File: config.mk
export PLATFORM = asap7
export DESIGN_NAME = reg_write_decoder
export DESIGN_NICKNAME = d
export VERILOG_FILES = /design/src/rtl/reg_write_decoder.sv
export SDC_FILE = /design/constraint.sdc
export NUM_CORES = 1
export LEC_CHECK = 0
export CORE_ASPECT_RATIO = 1.2
export CORE_UTILIZATION = 44
export CORNER = TC
export DETAILED_ROUTE_END_ITERATION = 16
export DONT_BUFFER_PORTS = 1
export GPL_ROUTABILITY_DRIVEN = 0
export MAX_ROUTING_LAYER = M5
export PLACE_DENSITY_LB_ADDON = 0.3
export SETUP_SLACK_MARGIN = 40.0
export SYNTH_ARGS = -nofsm -noshare
export SYNTH_HDL_FRONTEND = slang
export SYNTH_SLANG_ARGS = --single-unit
File: constraint.sdc
# times in ps, capacitances in fF
create_clock -name clk -period 430 [get_ports clk]
set_input_delay 43 -clock clk [delete_from_list [all_inputs] [get_ports clk]]
set_output_delay 43 -clock clk [all_outputs]
set_load 2 [all_outputs]
File: src/rtl/reg_write_decoder.sv
// reg_write_decoder: 5:32 destination decoder and write scoreboard for the register file write port.
//   clk          in   rising-edge clock
//   reset        in   asynchronous active-high reset, clears all state
//   issue_valid  in   issue stage presents a destination code
//   issue_code   in   destination register number
//   issue_ready  out  combinational, destination may be reserved (~busy[issue_code])
//   wb_valid     in   writeback of wb_code this cycle
//   wb_code      in   register being written back
//   wr_en        out  registered one-hot register-file write enable
//   busy         out  registered scoreboard, bit i = write to register i outstanding
//   pending      out  registered popcount of busy
//   wb_err       out  sticky, writeback seen to a non-busy register
// Optional macro R0_HARDWIRE_EN: register 0 is a hardwired zero and is never tracked or written.
module reg_write_decoder (
    input  logic        clk,
    input  logic        reset,
    input  logic        issue_valid,
    input  logic [4:0]  issue_code,
    output logic        issue_ready,
    input  logic        wb_valid,
    input  logic [4:0]  wb_code,
    output logic [31:0] wr_en,
    output logic [31:0] busy,
    output logic [5:0]  pending,
    output logic        wb_err
);
    logic [31:0] issue_oh, wb_oh, busy_next, wr_en_next;
    logic [5:0]  pending_next;
    logic        issue_set, wb_act, wb_clear, wb_err_next;

    assign issue_oh = 32'b1 << issue_code;
    assign wb_oh    = 32'b1 << wb_code;

    // No writeback bypass: a same-cycle writeback of a busy register still stalls the issue.
    assign issue_ready = ~busy[issue_code];

`ifdef R0_HARDWIRE_EN
    assign issue_set = issue_valid & issue_ready & (issue_code != 5'd0);
    assign wb_act    = wb_valid & (wb_code != 5'd0);
`else
    assign issue_set = issue_valid & issue_ready;
    assign wb_act    = wb_valid;
`endif

    assign wb_clear = wb_act & busy[wb_code];

    // Clear before set: an issue and a spurious writeback to the same idle register leave it busy.
    always_comb begin
        busy_next    = (busy & ~(wb_act ? wb_oh : 32'b0)) | (issue_set ? issue_oh : 32'b0);
        wr_en_next   = wb_act ? wb_oh : 32'b0;
        wb_err_next  = wb_err | (wb_act & ~busy[wb_code]);
        pending_next = (issue_set && !wb_clear) ? pending + 6'd1 :
                       (wb_clear && !issue_set) ? pending - 6'd1 : pending;
    end

    always_ff @(posedge clk or posedge reset) begin
        if (reset) begin
            busy    <= '0;
            wr_en   <= '0;
            pending <= '0;
            wb_err  <= 1'b0;
        end else begin
            busy    <= busy_next;
            wr_en   <= wr_en_next;
            pending <= pending_next;
            wb_err  <= wb_err_next;
        end
    end
endmodule

File: asap7_excerpts/config.mk
# Some lines of asap7/config.mk
# The design's config.mk overrides what is set with ?=.
export DONT_USE_CELLS          = *x1p*_ASAP7* *xp*_ASAP7*
export DONT_USE_CELLS          += SDF* ICG*
export IO_PLACER_H             ?= M4
export IO_PLACER_V             ?= M5
export MIN_ROUTING_LAYER       ?= M2
export MIN_CLK_ROUTING_LAYER   ?= M4
export MAX_ROUTING_LAYER       ?= M7
File: asap7_excerpts/tech.lef
# Some lines of asap7/lef/asap7_tech_1x_201209.lef
LAYER M2
  TYPE ROUTING ;
  DIRECTION HORIZONTAL ;
  WIDTH 0.018 ;
  PITCH 0.045 0.036 ;
END M2
LAYER M3
  TYPE ROUTING ;
  DIRECTION VERTICAL ;
  PITCH 0.036 ;
  WIDTH 0.018 ;
END M3
LAYER M4
  TYPE ROUTING ;
  DIRECTION HORIZONTAL ;
  PITCH 0.048 ;
  WIDTH 0.024 ;
END M4
LAYER M5
  TYPE ROUTING ;
  DIRECTION VERTICAL ;
  PITCH 0.048 ;
  WIDTH 0.024 ;
END M5
LAYER M6
  TYPE ROUTING ;
  DIRECTION HORIZONTAL ;
  PITCH 0.064 ;
  WIDTH 0.032 ;
END M6
LAYER M7
  TYPE ROUTING ;
  DIRECTION VERTICAL ;
  PITCH 0.064 ;
  WIDTH 0.032 ;
  TYPE ROUTING ;
  DIRECTION VERTICAL ;
END M7
# Some lines of asap7/lef/asap7sc7p5t_28_R_1x_220121a.lef
SITE asap7sc7p5t
  CLASS CORE ;
  SIZE 0.054 BY 0.270 ;
END asap7sc7p5t
File: asap7_excerpts/setRC.tcl
# Some lines of asap7/setRC.tcl
# Resistance in kohm and capacitance in fF, per um of wire. Final timing uses extracted values instead.
set_layer_rc -layer M2 -resistance 4.62311E-02 -capacitance 1.84542E-01
set_layer_rc -layer M3 -resistance 3.63251E-02 -capacitance 1.53955E-01
set_layer_rc -layer M4 -resistance 2.03083E-02 -capacitance 1.89434E-01
set_layer_rc -layer M5 -resistance 1.93005E-02 -capacitance 1.71593E-01
set_layer_rc -layer M6 -resistance 1.18619E-02 -capacitance 1.76146E-01
set_layer_rc -layer M7 -resistance 1.25311E-02 -capacitance 1.47030E-01
set_wire_rc -signal -resistance 3.23151E-02 -capacitance 1.73323E-01
set_wire_rc -clock -resistance 5.13971E-02 -capacitance 1.44549E-01
File: asap7_excerpts/cells.lib
/* Excerpt of the cell library that the flow read, with its values unchanged. Cells: for some kinds
   of gate, the type with the most instances after synthesis (run 1). Some cells of the worst setup
   path after synthesis (run 1) are included. Some of that path's arcs have their delay table, in
   full. Where several tables fit an arc's edges, the slowest sets its delay; tables that set no
   delay on this path are left out. The other tables are samples, cut to their first index points.
   All files have the units and conditions of the first. Other cells, attributes and tables are
   omitted. */
/* asap7/lib/NLDM/asap7sc7p5t_AO_RVT_TT_nldm_211120.lib.gz */
library (asap7sc7p5t_AO_RVT_TT_nldm_211120) {
  delay_model : table_lookup;
  capacitive_load_unit (1,ff);
  leakage_power_unit : "1pW";
  time_unit : "1ps";
  voltage_unit : "1V";
  nom_temperature : 25;
  nom_voltage : 0.7;
  operating_conditions (PVT_0P7V_25C) {
    process : 1;
    temperature : 25;
    voltage : 0.7;
  }
  lu_table_template (delay_template_7x7_x1) {
    variable_1 : input_net_transition;
    variable_2 : total_output_net_capacitance;
  }
  cell (AO32x1_ASAP7_75t_R) {
    area : 0.11664;
    pin (Y) {
      direction : output;
      function : "(A1 * A2 * A3) + (B1 * B2)";
      max_capacitance : 46.08;
      timing () {
        related_pin : "B1";
        timing_sense : positive_unate;
        timing_type : combinational;
        when : "(A1 * A2 * !A3 * B2)";
        cell_rise (delay_template_7x7_x1) {
          index_1 ("5, 10, 20, 40, 80, 160, 320");
          index_2 ("0.72, 1.44, 2.88, 5.76, 11.52, 23.04, 46.08");
          values ( \
            "22.8149, 26.7738, 33.4418, 45.3879, 68.2993, 113.722, 204.447", \
            "24.3975, 28.3548, 35.023, 46.9816, 69.9003, 115.316, 206.045", \
            "27.4928, 31.416, 38.1013, 50.0674, 72.9911, 118.434, 209.165", \
            "33.0769, 37.0781, 43.7982, 55.8024, 78.7495, 124.196, 214.93", \
            "40.7469, 44.8893, 51.7971, 64.0527, 87.1666, 132.56, 223.269", \
            "51.1374, 55.6037, 62.7377, 75.0763, 98.302, 144.04, 234.783", \
            "64.6468, 69.7932, 77.6064, 90.3568, 113.556, 159.222, 250.264" \
          );
        }
      }
    }
    pin (A1) {
      direction : input;
      capacitance : 0.502399;
      rise_capacitance : 0.498511;
      fall_capacitance : 0.502399;
    }
    pin (A2) {
      direction : input;
      capacitance : 0.416872;
      rise_capacitance : 0.416872;
      fall_capacitance : 0.413182;
    }
    pin (A3) {
      direction : input;
      capacitance : 0.465327;
      rise_capacitance : 0.465327;
      fall_capacitance : 0.461051;
    }
    pin (B1) {
      direction : input;
      capacitance : 0.443051;
      rise_capacitance : 0.443051;
      fall_capacitance : 0.443037;
    }
    pin (B2) {
      direction : input;
      capacitance : 0.401133;
      rise_capacitance : 0.401133;
      fall_capacitance : 0.395474;
    }
  }
}
/* asap7/lib/NLDM/asap7sc7p5t_INVBUF_RVT_TT_nldm_220122.lib.gz */
library (asap7sc7p5t_INVBUF_RVT_TT_nldm_211120) {
  lu_table_template (delay_template_7x7_x1) {
    variable_1 : input_net_transition;
    variable_2 : total_output_net_capacitance;
  }
  cell (BUFx6f_ASAP7_75t_R) {
    area : 0.1458;
    pin (Y) {
      direction : output;
      function : "A";
      max_capacitance : 184.32;
      timing () {
        related_pin : "A";
        timing_sense : positive_unate;
        timing_type : combinational;
        cell_rise (delay_template_7x7_x1) {
          index_1 ("5, 10, 20, 40, 80, 160, 320");
          index_2 ("2.88, 5.76, 11.52, 23.04, 46.08, 92.16, 184.32");
          values ( \
            "14.6889, 17.1104, 21.3629, 29.3102, 44.8283, 75.684, 137.297", \
            "16.4199, 18.8364, 23.095, 31.0416, 46.5694, 77.4367, 139.047", \
            "19.7255, 22.1322, 26.3731, 34.3126, 49.7557, 80.5637, 142.182", \
            "24.7103, 27.1907, 31.4782, 39.4574, 54.9336, 85.8037, 147.427", \
            "31.5073, 34.1041, 38.4662, 46.4557, 61.9693, 92.7839, 154.335", \
            "40.4254, 43.3018, 47.886, 55.9021, 71.342, 102.21, 164.215", \
            "51.7087, 55.0676, 60.1395, 68.4044, 83.7605, 114.497, 176.085" \
          );
        }
      }
    }
    pin (A) {
      direction : input;
      capacitance : 1.20287;
      rise_capacitance : 1.20169;
      fall_capacitance : 1.20287;
    }
  }
  cell (INVx1_ASAP7_75t_R) {
    area : 0.04374;
    leakage_power () {
      value : 51.1588;
    }
    pin (Y) {
      direction : output;
      function : "!A";
      max_capacitance : 46.08;
    }
    pin (A) {
      direction : input;
      capacitance : 0.619928;
      rise_capacitance : 0.619928;
      fall_capacitance : 0.619647;
    }
  }
}
/* asap7/lib/NLDM/asap7sc7p5t_OA_RVT_TT_nldm_211120.lib.gz */
library (asap7sc7p5t_OA_RVT_TT_nldm_211120) {
  cell (OAI22x1_ASAP7_75t_R) {
    area : 0.1458;
    leakage_power () {
      value : 175.944;
    }
    pin (Y) {
      direction : output;
      function : "(!A1 * !A2) + (!B1 * !B2)";
      max_capacitance : 46.08;
    }
    pin (A1) {
      direction : input;
      capacitance : 1.07027;
      rise_capacitance : 1.05422;
      fall_capacitance : 1.07027;
    }
    pin (A2) {
      direction : input;
      capacitance : 1.2082;
      rise_capacitance : 1.2082;
      fall_capacitance : 1.20629;
    }
    pin (B1) {
      direction : input;
      capacitance : 0.978748;
      rise_capacitance : 0.977069;
      fall_capacitance : 0.978748;
    }
    pin (B2) {
      direction : input;
      capacitance : 1.12179;
      rise_capacitance : 1.12179;
      fall_capacitance : 1.1063;
    }
  }
}
/* asap7/lib/NLDM/asap7sc7p5t_SEQ_RVT_TT_nldm_220123.lib */
library (asap7sc7p5t_SEQ_RVT_TT_nldm_220123) {
  power_lut_template (passive_power_template_7x1) {
    variable_1 : input_transition_time;
  }
  cell (DFFASRHQNx1_ASAP7_75t_R) {
    area : 0.37908;
    leakage_power () {
      value : 288.555;
    }
    pin (QN) {
      direction : output;
      function : "IQN";
      max_capacitance : 46.08;
    }
    pin (CLK) {
      direction : input;
      capacitance : 0.462899;
      rise_capacitance : 0.462899;
      fall_capacitance : 0.461096;
      internal_power () {
        when : "(!D * !RESETN * !SETN * !QN)";
        rise_power (passive_power_template_7x1) {
          index_1 ("5, 10");
          values ( \
            "0.267014, 0.264108" \
          );
        }
      }
    }
    pin (D) {
      direction : input;
      capacitance : 0.561679;
      rise_capacitance : 0.561679;
      fall_capacitance : 0.558755;
    }
    pin (RESETN) {
      direction : input;
      capacitance : 0.73979;
      rise_capacitance : 0.73979;
      fall_capacitance : 0.737324;
    }
    pin (SETN) {
      direction : input;
      capacitance : 1.07945;
      rise_capacitance : 1.07724;
      fall_capacitance : 1.07945;
    }
    ff (IQN,IQNN) {
      clear : "!SETN";
      clocked_on : "CLK";
      next_state : "!D";
      preset : "!RESETN";
    }
  }
}
/* asap7/lib/NLDM/asap7sc7p5t_SIMPLE_RVT_TT_nldm_211120.lib.gz */
library (asap7sc7p5t_SIMPLE_RVT_TT_nldm_211120) {
  lu_table_template (delay_template_7x7_x1) {
    variable_1 : input_net_transition;
    variable_2 : total_output_net_capacitance;
  }
  cell (AND3x1_ASAP7_75t_R) {
    area : 0.08748;
    leakage_power () {
      value : 100.76;
    }
    pin (Y) {
      direction : output;
      function : "(A * B * C)";
      max_capacitance : 46.08;
    }
    pin (A) {
      direction : input;
      capacitance : 0.589755;
      rise_capacitance : 0.589102;
      fall_capacitance : 0.589755;
    }
    pin (B) {
      direction : input;
      capacitance : 0.553015;
      rise_capacitance : 0.553015;
      fall_capacitance : 0.541101;
    }
    pin (C) {
      direction : input;
      capacitance : 0.55229;
      rise_capacitance : 0.55229;
      fall_capacitance : 0.539277;
    }
  }
  cell (AND4x1_ASAP7_75t_R) {
    area : 0.10206;
    pin (Y) {
      direction : output;
      function : "(A * B * C * D)";
      max_capacitance : 46.08;
      timing () {
        related_pin : "A";
        timing_sense : positive_unate;
        timing_type : combinational;
        cell_rise (delay_template_7x7_x1) {
          index_1 ("5, 10, 20, 40, 80, 160, 320");
          index_2 ("0.72, 1.44, 2.88, 5.76, 11.52, 23.04, 46.08");
          values ( \
            "26.4162, 30.5538, 37.5555, 49.8117, 72.9478, 118.481, 209.32", \
            "27.5484, 31.7214, 38.6715, 50.9295, 74.0567, 119.622, 210.427", \
            "30.1695, 34.3027, 41.2806, 53.5437, 76.6847, 122.23, 213.064", \
            "35.3455, 39.5415, 46.5247, 58.8428, 82.0134, 127.564, 218.403", \
            "42.5399, 46.7576, 53.8977, 66.5194, 89.9489, 135.52, 226.378", \
            "53.2209, 57.5079, 64.6794, 77.1649, 100.572, 146.763, 237.737", \
            "67.9885, 72.8673, 80.2046, 92.7084, 116.077, 162.231, 253.796" \
          );
        }
      }
    }
    pin (A) {
      direction : input;
      capacitance : 0.59462;
      rise_capacitance : 0.593463;
      fall_capacitance : 0.59462;
    }
    pin (B) {
      direction : input;
      capacitance : 0.552521;
      rise_capacitance : 0.552521;
      fall_capacitance : 0.541169;
    }
    pin (C) {
      direction : input;
      capacitance : 0.549304;
      rise_capacitance : 0.549304;
      fall_capacitance : 0.53609;
    }
    pin (D) {
      direction : input;
      capacitance : 0.567779;
      rise_capacitance : 0.567779;
      fall_capacitance : 0.554802;
    }
  }
}
* Use of the excerpt's cells after synthesis (run 1)
** Instances and area
- INVx1 :: count 90, total area 3.937 um^2
- DFFASRHQNx1 :: count 71, total area 26.915 um^2
- OAI22x1 :: count 33, total area 4.811 um^2
- AND3x1 :: count 29, total area 2.537 um^2
- AND4x1 :: count 12, total area 1.225 um^2
- AO32x1 :: count 2, total area 0.233 um^2
- BUFx6f :: count 1, total area 0.146 um^2
- types not in the excerpt (26) :: count 153, total area 16.096 um^2
- total :: count 391, total area 55.900 um^2

* Worst setup path after synthesis (run 1), arc by arc
No wires, ideal clock.
** Launch
- Path kind :: input-to-reg
- Input arrival :: 43.0 ps
** Arc by arc
- BUFx6f :: pins A -> Y, transitions rise -> rise, input slew 0.0 ps, load 5.51 fF, arc delay 15.2 ps, output arrival 58.2 ps
- BUFx12f :: pins A -> Y, transitions rise -> rise, input slew 12.4 ps, load 9.05 fF, arc delay 19.2 ps, output arrival 77.4 ps
- NAND2x1 :: pins B -> Y, transitions rise -> fall, input slew 12.0 ps, load 0.39 fF, arc delay 7.5 ps, output arrival 84.9 ps
- OA211x2 :: pins B -> Y, transitions fall -> fall, input slew 10.7 ps, load 0.54 fF, arc delay 34.5 ps, output arrival 119.4 ps
- OA33x2 :: pins A3 -> Y, transitions fall -> fall, input slew 12.5 ps, load 0.44 fF, arc delay 38.5 ps, output arrival 157.9 ps
- AO221x1 :: pins A2 -> Y, transitions fall -> fall, input slew 13.3 ps, load 1.64 fF, arc delay 35.9 ps, output arrival 193.8 ps
- OA211x2 :: pins B -> Y, transitions fall -> fall, input slew 18.3 ps, load 1.13 fF, arc delay 38.7 ps, output arrival 232.5 ps
- AO21x2 :: pins B -> Y, transitions fall -> fall, input slew 14.5 ps, load 5.40 fF, arc delay 36.3 ps, output arrival 268.8 ps
- INVx4 :: pins A -> Y, transitions fall -> rise, input slew 24.3 ps, load 2.53 fF, arc delay 11.5 ps, output arrival 280.3 ps
- FAx1 :: pins CI -> CON, transitions rise -> fall, input slew 12.4 ps, load 1.67 fF, arc delay 22.2 ps, output arrival 302.4 ps
- INVx1 :: pins A -> Y, transitions fall -> rise, input slew 41.7 ps, load 0.59 fF, arc delay 15.0 ps, output arrival 317.5 ps
- AND4x1 :: pins A -> Y, transitions rise -> rise, input slew 16.7 ps, load 1.01 fF, arc delay 31.0 ps, output arrival 348.4 ps
- AO32x1 :: pins B1 -> Y, transitions rise -> rise, input slew 17.4 ps, load 1.51 fF, arc delay 30.9 ps, output arrival 379.3 ps
- XNOR2x1 :: pins B -> Y, transitions rise -> rise, input slew 20.4 ps, load 0.56 fF, arc delay 22.5 ps, output arrival 401.8 ps
** At the end point
- Data arrival time :: 401.8 ps
- Data required time :: 401.7 ps
- Setup slack :: -0.1 ps

==> flow_summary.toml, run 1 <==
[status]
status = "complete, no violations"

[min_path]
hold_start = "issue_code[4]"
hold_path_class = "in -> reg"

[synthesis]
synth_top_area_cell = "DFFASRHQNx1"
yosys-top-cells-count = "INVx1, DFFASRHQNx1, OAI22x1"
synth_top_area_share_pct = 48.1
ys_seq_area_share_pct = 48.1
synthesis.area_um2 = 55.9
synth.most_common_cell = "INVx1"
avgSynthCellArea_um2 = 0.143
ys.flop_type = "DFFASRHQNx1"
synth_cells = 391
synth_cell_type_count = 33
ys_ff_latch = 71
synth.yosys.warnings = 1
synthArstFlopShare_pct = 100
synth_area_leaders = "DFFASRHQNx1, OAI22x1, INVx1"

[power]
leakage_nw = 40.2
swShare_pct = 36.5
peakVddDrop_v = 0.00345
internal_power_mw = 0.370
power_mw = 0.582
switching_power_mw = 0.212
clkPwrFrac_pct = 25.7
seqPwrFrac_pct = 39.5
combPwrFrac_pct = 34.8
powerDensity_mw_per_mm2 = 8820

[grt]
grt_pass1_vias = 3834
grtUsageTotal_pct = 12.5
overflow = 0
grt_pass1_wl_mm = 2.08
grt_max_degree = 56

[route]
top_layer_used = "M5"
vias = 4190
m4WireLength_um = 196
wl_per_cell_um = 2.33
drt-total-wl_mm = 1.39
drc = 0
ant_nets = 0
vias_per_cell = 7.04
dr.pass1.iters = 4
drt_iter0_drc = 110
m3_length_um = 695
wl_m2_um = 446

[timing]
period_needed_ps = 415
post-route-period-util_pct = 96.6
rsz0062_at_grt = "true"
hold_violations = 0
setup-tns-final_ps = 0
drv_slew = 0
worst_pin_slew_ps = 249
hold_ws_ps = 3.43
setup_violations = 0
relSlewSlack_pct = 22.1
worst_clock_skew_ps = 4.33
timing.fmax_mhz = 2410
setup_slack_ps = 14.6

[clock_network]
ctsHtreeMaxLevel = 3
clock_path_buffers = 2
cts.sinks = 71
cts_tree = "built"
clk_pin_slew_worst_paths_ps = 23
cts_made_buffers = 9
clkLatencyLatePin_ps = 65
cts_root_buf = "BUFx4"

[die]
initial_utilization_pct = 44.8
core_area_um2 = 125
num_rows = 45
die_h_um = 14.3
dieArea_um2 = 176
io_pins = 86
dieWidth_um = 12.3

[critical_path]
worstSetupEndpointType = "register"
path_class = "reg -> reg"
crit_arrival_ps = 460
critical_path.slowest_cell = "DFFASRHQNx1"
rr_startpoint = "busy[21]"
path_cells = "INVx1 -> OA211x2 -> OA33x2 -> AO221x1 -> OA211x2 -> AO21x2 -> INVx4 -> FAx1 -> INVx1 -> AND4x1 -> AO32x1 -> XNOR2x1"
start_kind = "register"
crit_start = "busy[21]"
cp.required_ps = 475
crit_fanout = 2
cp_slowest_stage_delay_ps = 63

[flow_run]
cap_violations = 0

[placement]
portBuffers = 0
place_area_um2 = 62.7
place_ws_ps = 4.46
hpwl_mm = 1.01

[final_layout]
synthToLayoutAreaGrowth_pct = 18.0
antennaDiodeCount = 0
drive_above_1_share_pct = 26.1
final_area_um2 = 66.0
final_nets = 515
==> metrics by stage <==
stage / utilization (%) / cells
after global placement: 50.3 / 563
after detailed placement: 50.3 / 563
after floorplan: - / 461
after CTS: 52.5 / 588
final: 52.9 / 595
after global routing: 52.9 / 595
==> flip-flops by register name, summed over array words and instances (netlist names) <==
| name | count |
|---|---|
| wb_err | 1 |
| wr_en | 32 |
| busy | 32 |
| pending | 6 |
==> power by group through the flow <==
stage | clock, mW | combinational, mW | sequential (mW)
after floorplan | 0 | 0.141 | 0.234
final | 0.149 | 0.203 | 0.230
after global routing | 0.157 | 0.212 | 0.232
after CTS | 0.150 | 0.197 | 0.230
after global placement | 0 | 0.191 | 0.233
after detailed placement | 0 | 0.191 | 0.235
==> worst paths after layout <==
| check | endpoint | slack, ps | cells after the start |
|---|---|---|---|
| hold / removal | busy[1] | 3 | 2 |
| setup reg to reg | pending[4] | 15 | 12 |
| max in group asynchronous | wr_en[2] | 302 | 2 |
| min in group asynchronous | wr_en[20] | 9 | 1 |
| setup / recovery | pending[4] | 15 | 12 |
| hold reg to reg | busy[1] | 56 | 1 |
==> routing by layer <==
metal	GRT usage (%)	vias up
M7	-	-
M6	-	0
M5	3.39	0
M4	3.92	63
M3	19.6	365
M2	20.3	2320
M1	-	1442
==> cells in the final DEF (no fill, tap or decap), drive strengths merged, types with 8 or more instances in the layout <==
master and n:
OA211 22, INV 95, AND2 22, AND3 29, TIEHI 71, DFFASRHQN 71, OAI22 33, BUF 66
OR3 8, AND4 12, NAND2 28
==> cells by family (layout without fill, tap and decap cells) <==
| logic type | count (synthesis) | after routing | share of synthesized area, % |
|---|---|---|---|
| other | 1 | 71 | 0.0782 |
| XOR/XNOR | 5 | 5 | 1.49 |
| AO/OA/AOI/OAI | 83 | 83 | 20.4 |
| AND/OR/NAND/NOR | 113 | 113 | 18.3 |
| adder cells (fa/ha/maj) | 1 | 1 | 0.365 |
| flip-flops | 71 | 71 | 48.1 |
| buffers and inverters | 117 | 161 | 11.2 |
==> critical path: cells and delay by family, from the launching register on <==
family | cells | cell delay, ps
AO/OA/AOI/OAI | 6 | 210
buffers and inverters | 3 | 43
AND/OR/NAND/NOR | 1 | 34
flip-flops | 1 | 63
XOR/XNOR | 1 | 23
adder cells (fa/ha/maj) | 1 | 20
==> final cells by class <==
type / count / area, µm²
fill: 683 / 58.7
sequential: 71 / 26.9
multi-input combinational: 202 / 22.8
timing repair buffer: 53 / 4.51
inverter: 92 / 4.10
tie: 71 / 3.11
tap: 90 / 2.62
clock buffer: 13 / 1.74
clock inverter: 3 / 0.233
==> timing repair <==
action                     CTS  global route
hold endpoints to repair    11             4
setup endpoints to repair    2             2
gates resized for setup      0             0
hold buffers                 6             3
setup buffers                3             4
(Power assumes the default switching activity.)
==> run 2: changes to the inputs <==
- CTS_BUF_LIST: not set -> BUFx8_ASAP7_75t_R
==> run 2 against run 1 <==
Net effect: fmax up 1.0%; global-route usage down 0.16 points; total power down 0.17%; critical path depth unchanged; clock power about the same; combinational power about the same; sequential cell count unchanged; cell count down 0.84%.
==> flow_summary.toml, run 2 (synthesis results as in run 1) <==
[status]
status = "complete, no violations"

[die]
die_h_um = 14.3
core_area_um2 = 125
initial_utilization_pct = 44.8
io_pins = 86
dieWidth_um = 12.3
dieArea_um2 = 176
num_rows = 45

[grt]
grt_pass1_vias = 3828
overflow = 0
grt_pass1_wl_mm = 2.07
grt_max_degree = 56
grtUsageTotal_pct = 12.4

[clock_network]
clk_pin_slew_worst_paths_ps = 15
cts_root_buf = "BUFx8"
cts_resized = 0
ctsHtreeMaxLevel = 3
clkLatencyLatePin_ps = 54
cts_made_buffers = 9
cts_tree = "built"
cts.sinks = 71
clock_path_buffers = 2

[route]
ant_nets = 0
drc = 0
drt_iter0_drc = 128
wl_m2_um = 449
m3_length_um = 682
drt-total-wl_mm = 1.37
vias = 4140
dr.pass1.iters = 4
wl_per_cell_um = 2.32
m4WireLength_um = 186
vias_per_cell = 7.02

[final_layout]
antennaDiodeCount = 0
reg.largest.list = "busy x32, wr_en x32, pending x6"
layout_common_cells = "INVx1, DFFASRHQNx1, TIEHIx1"
n_fill_cell = 693
layout_commonest_cell = "INVx1"
drive_above_1_share_pct = 25.4
final_cells = 590
final_nets = 510
synthToLayoutAreaGrowth_pct = 17.5

[placement]
placed_cells = 563
portBuffers = 0
hpwl_mm = 1.01

[critical_path]
ff2ff_setup_slack_ps = 19
rr_startpoint = "busy[21]"
cp_slowest_stage_delay_ps = 61
critical-path-top-delay-family = "compound AO/OA/AOI/OAI gates"
worstSetupEndpointType = "register"
crit_buf_inv = 3
r2r_end = "pending[4]"
path_class = "reg -> reg"
cp.required_ps = 463
path_cells = "INVx1 -> OA211x2 -> OA33x2 -> AO221x1 -> OA211x2 -> AO21x2 -> INVx4 -> FAx1 -> INVx1 -> AND4x1 -> AO32x1 -> XNOR2x1"
crit_fanout = 2
crit_arrival_ps = 445
reg2reg_depth = 12
critical_path.slowest_cell = "DFFASRHQNx1"
start_kind = "register"

[min_path]
hold_depth = 2
hold_start = "wb_code[4]"
hold_path_class = "in -> reg"
hold_end = "wb_err"

[timing]
drv_slew = 0
timing.fmax_mhz = 2430
worst_clock_skew_ps = 3.22
worst_pin_slew_ps = 253
rsz0062_at_grt = "true"
relSlewSlack_pct = 21.1
post-route-period-util_pct = 95.6
period_needed_ps = 411
hold_violations = 0
setup_violations = 0
setup-tns-final_ps = 0

[power]
leakage_nw = 39.7
switching_power_mw = 0.214
clkPwrFrac_pct = 25.5
swShare_pct = 36.8
peakVddDrop_v = 0.00328
powerDensity_mw_per_mm2 = 8850
internal_power_mw = 0.367
seqPwrFrac_pct = 39.7
combPwrFrac_pct = 34.8

[flow_run]
cap_violations = 0
## run 2: worst max path at each step
stage / slack (ps) / end / startpoint / cells after the start
floorplan: 3 / pending[4] / busy[23] / 12
global placement: 12 / pending[4] / wb_code[0] / 12
detailed placement: 4 / pending[4] / wb_code[0] / 12
CTS: 22 / pending[4] / busy[22] / 12
global route: 10 / pending[4] / busy[22] / 12
finish: 19 / pending[4] / busy[21] / 12
## run 2: area by class of cell
| type | instances | area, µm² | area share (%) |
|---|---|---|---|
| clock buffer | 9 | 1.57 | 2.40 |
| clock inverter | 7 | 0.467 | 0.710 |
| tap | 90 | 2.62 | 4.00 |
| timing repair buffer | 48 | 4.14 | 6.30 |
| tie | 71 | 3.11 | 4.73 |
| inverter | 92 | 4.10 | 6.24 |
| sequential | 71 | 26.9 | 41.0 |
| multi-input combinational | 202 | 22.8 | 34.7 |
## run 2: layer usage
metal	share of wire (%)	track usage [%]	vias to the layer above
M3	50	19.2	330
M2	33	20.3	2325
M1	-	-	1432
M6	0	-	0
M5	3.7	3.26	0
M7	0	-	-
M4	14	3.90	53
## run 2: worst register-to-register path: cells and delay by family (launching register included)
family,cells,stage delay (ps)
xor+xnor,1,23
buf+inv,3,43
simple gates,1,34
flops,1,61
fa+ha+maj,1,20
compound gates,6,209
## run 2: per-stage QoR
stage	area, µm²	setup slack, ps	utilization [%]	hold slack (ps)	total power [mW]
6_report	65.7	18.7	52.7	8.63	0.581
4_1_cts	65.3	22.0	52.4	6.58	0.578
3_5_place_dp	62.7	4.46	50.3	52.2	0.426
5_1_grt	65.7	10.1	52.7	5.50	0.601
3_3_place_gp	62.7	11.7	50.3	52.5	0.424
2_1_floorplan	59.1	2.58	-	55.0	0.376
## run 2: power by group through the flow
stage	Combinational (mW)	Clock, mW	Sequential, mW
6_report	0.202	0.148	0.231
5_1_grt	0.211	0.156	0.233
4_1_cts	0.197	0.149	0.231
3_5_place_dp	0.191	0	0.235
3_3_place_gp	0.191	0	0.233
2_1_floorplan	0.141	0	0.234
## run 2: what timing repair did
item | CTS | global route
cloned | 0 | 0
setup buffers | 3 | 4
hold buffers | 4 | 0
hold endpoints to repair | 11 | 0
setup endpoints to repair | 2 | 2
==> run 3: changes to the inputs <==
- CTS_CLUSTER_SIZE: not set -> 24
- clock period: 430 -> 340 ps (I/O delays scaled with it)
==> run 3 against run 2 <==
Net effect: the run now ends with setup timing unresolved; non-clock buffer count up 67; routed wire length grew 5.5%; sequential share of layout area decreased by 3.8 points; register-to-register slack got worse by 88 ps; clock power rose by 49%; die area unchanged; total power is 45% higher; via count increased by 7.2%; cell count grew 11%; critical path depth is the same; first-iteration DRC count rose by 6.3%; clock skew is 0.25 ps higher.
==> flow_summary.toml, run 3 (synthesis results as in run 1) <==
[final_layout]
drive_above_1_share_pct = 34.9
layout_common_cells = "BUFx3, INVx1, DFFASRHQNx1, TIEHIx1, OAI22x1"
synthToLayoutAreaGrowth_pct = 29.6
reg.largest.list = "busy x32, wr_en x32, pending x6"
final_core_util_pct = 58.1
layout_commonest_cell = "BUFx3"
final_nets = 577
n_fill_cell = 684
antennaDiodeCount = 0
final_cells = 657

[critical_path]
crit_arrival_ps = 441
worstSetupEndpointType = "register"
path_class = "reg -> reg"
start_kind = "register"
cp.required_ps = 372
crit_fanout = 2

[placement]
placed_cells = 628
hpwl_mm = 1.08
portBuffers = 0

[route]
vias_per_cell = 6.75
wl_per_cell_um = 2.20
vias = 4437
drc = 0
dr.pass1.iters = 4
drt-total-wl_mm = 1.45
ant_nets = 0
drt_iter0_drc = 136

[clock_network]
clkLatencyLatePin_ps = 54
cts_tree = "built"
ctsHtreeMaxLevel = 3
clk_pin_slew_worst_paths_ps = 15
clock_path_buffers = 2
cts_root_buf = "BUFx8"
cts_made_buffers = 9
cts.sinks = 71

[timing]
setup-tns-final_ps = -530
setup_slack_ps = -69.1
period_needed_ps = 409
worst_pin_slew_ps = 168
drv_slew = 0
post-route-period-util_pct = 120
rsz0062_at_grt = "true"
relSlewSlack_pct = 47.5
worst_clock_skew_ps = 3.47
timing.fmax_mhz = 2440
setup_violations = 30
hold_violations = 0

[status]
status = "finished, violations left"
failed_checks = "setup timing"

[die]
core_area_um2 = 125
io_pins = 86
initial_utilization_pct = 44.8
dieWidth_um = 12.3
die_h_um = 14.3
dieArea_um2 = 176
num_rows = 45

[grt]
grtUsageTotal_pct = 13.2
overflow = 0
grt_pass1_vias = 4088
grt_max_degree = 37
grt_pass1_wl_mm = 2.21

[power]
peakVddDrop_v = 0.00627
power_mw = 0.843
leakage_nw = 48.6
powerDensity_mw_per_mm2 = 11600

[min_path]
hold_path_class = "in -> reg"

[flow_run]
cap_violations = 0
run 3: metal layers:
metal | vias up | wire length, µm | GRT usage [%]
M7 | - | 0 | -
M3 | 365 | 753 | 21.5
M5 | 0 | 58 | 3.42
M4 | 70 | 164 | 3.05
M1 | 1567 | - | -
M2 | 2435 | 468 | 21.6
M6 | 0 | 0 | -
run 3: through the flow:
| step | hold slack (ps) | area (µm²) | setup WS (ps) |
|---|---|---|---|
| 2_1_floorplan | 52.0 | 59.5 | -83.5 |
| 3_3_place_gp | 41.9 | 68.9 | -65.9 |
| 3_5_place_dp | 42.1 | 68.9 | -71.7 |
| 4_1_cts | 0.182 | 72.3 | -64.3 |
| 5_1_grt | 1.79 | 72.5 | -76.5 |
| 6_report | 2.95 | 72.5 | -69.1 |
run 3: power by group:
| group | total, mW | internal, mW | switching, mW |
|---|---|---|---|
| combinational | 0.337 | 0.182 | 0.156 |
| sequential | 0.286 | 0.246 | 0.0400 |
| clock | 0.220 | 0.131 | 0.0889 |
| total | 0.843 | 0.558 | 0.285 |
run 3: cell type report:
class	count	area, µm²	area share, %
flip-flops and latches	71	26.9	37.1
multi-input cells	202	22.9	31.7
inverters	92	4.16	5.73
repair buffers	115	10.2	14.1
clock buffers	13	2.27	3.14
well taps	90	2.62	3.62
tie cells	71	3.11	4.29
clock inverters	3	0.190	0.262
run 3: what timing repair did:
action / CTS / global route
setup buffers: 4 / 2
pin swaps: 5 / 3
hold buffers: 7 / 0
hold endpoints to repair: 19 / 0
resized for setup: 1 / 0
setup endpoints to repair: 39 / 39
cloned: 0 / 0
run 3: worst paths after layout:
kind / cells after the start / slack, ps / from / end
max: 12 / -69 / busy[22] / pending[4]
min: 2 / 3 / wb_valid / wr_en[16]
max reg2reg: 12 / -69 / busy[22] / pending[4]
min reg2reg: 1 / 59 / busy[18] / busy[18]
max in group asynchronous: 3 / 225 / reset / busy[1]
min in group asynchronous: 2 / 13 / reset / wr_en[17]
run 3: worst max-delay path, stage by stage, from the launching register on:
cell and delay, ps:
DFFASRHQNx1 63, NAND2x1 12, OA211x2 36, OA33x2 40, AO221x1 35, OA211x2 39, AO21x2 32, INVx4 9
FAx1 20, INVx1 16, AND4x1 32, AO32x1 30, XNOR2x1 23
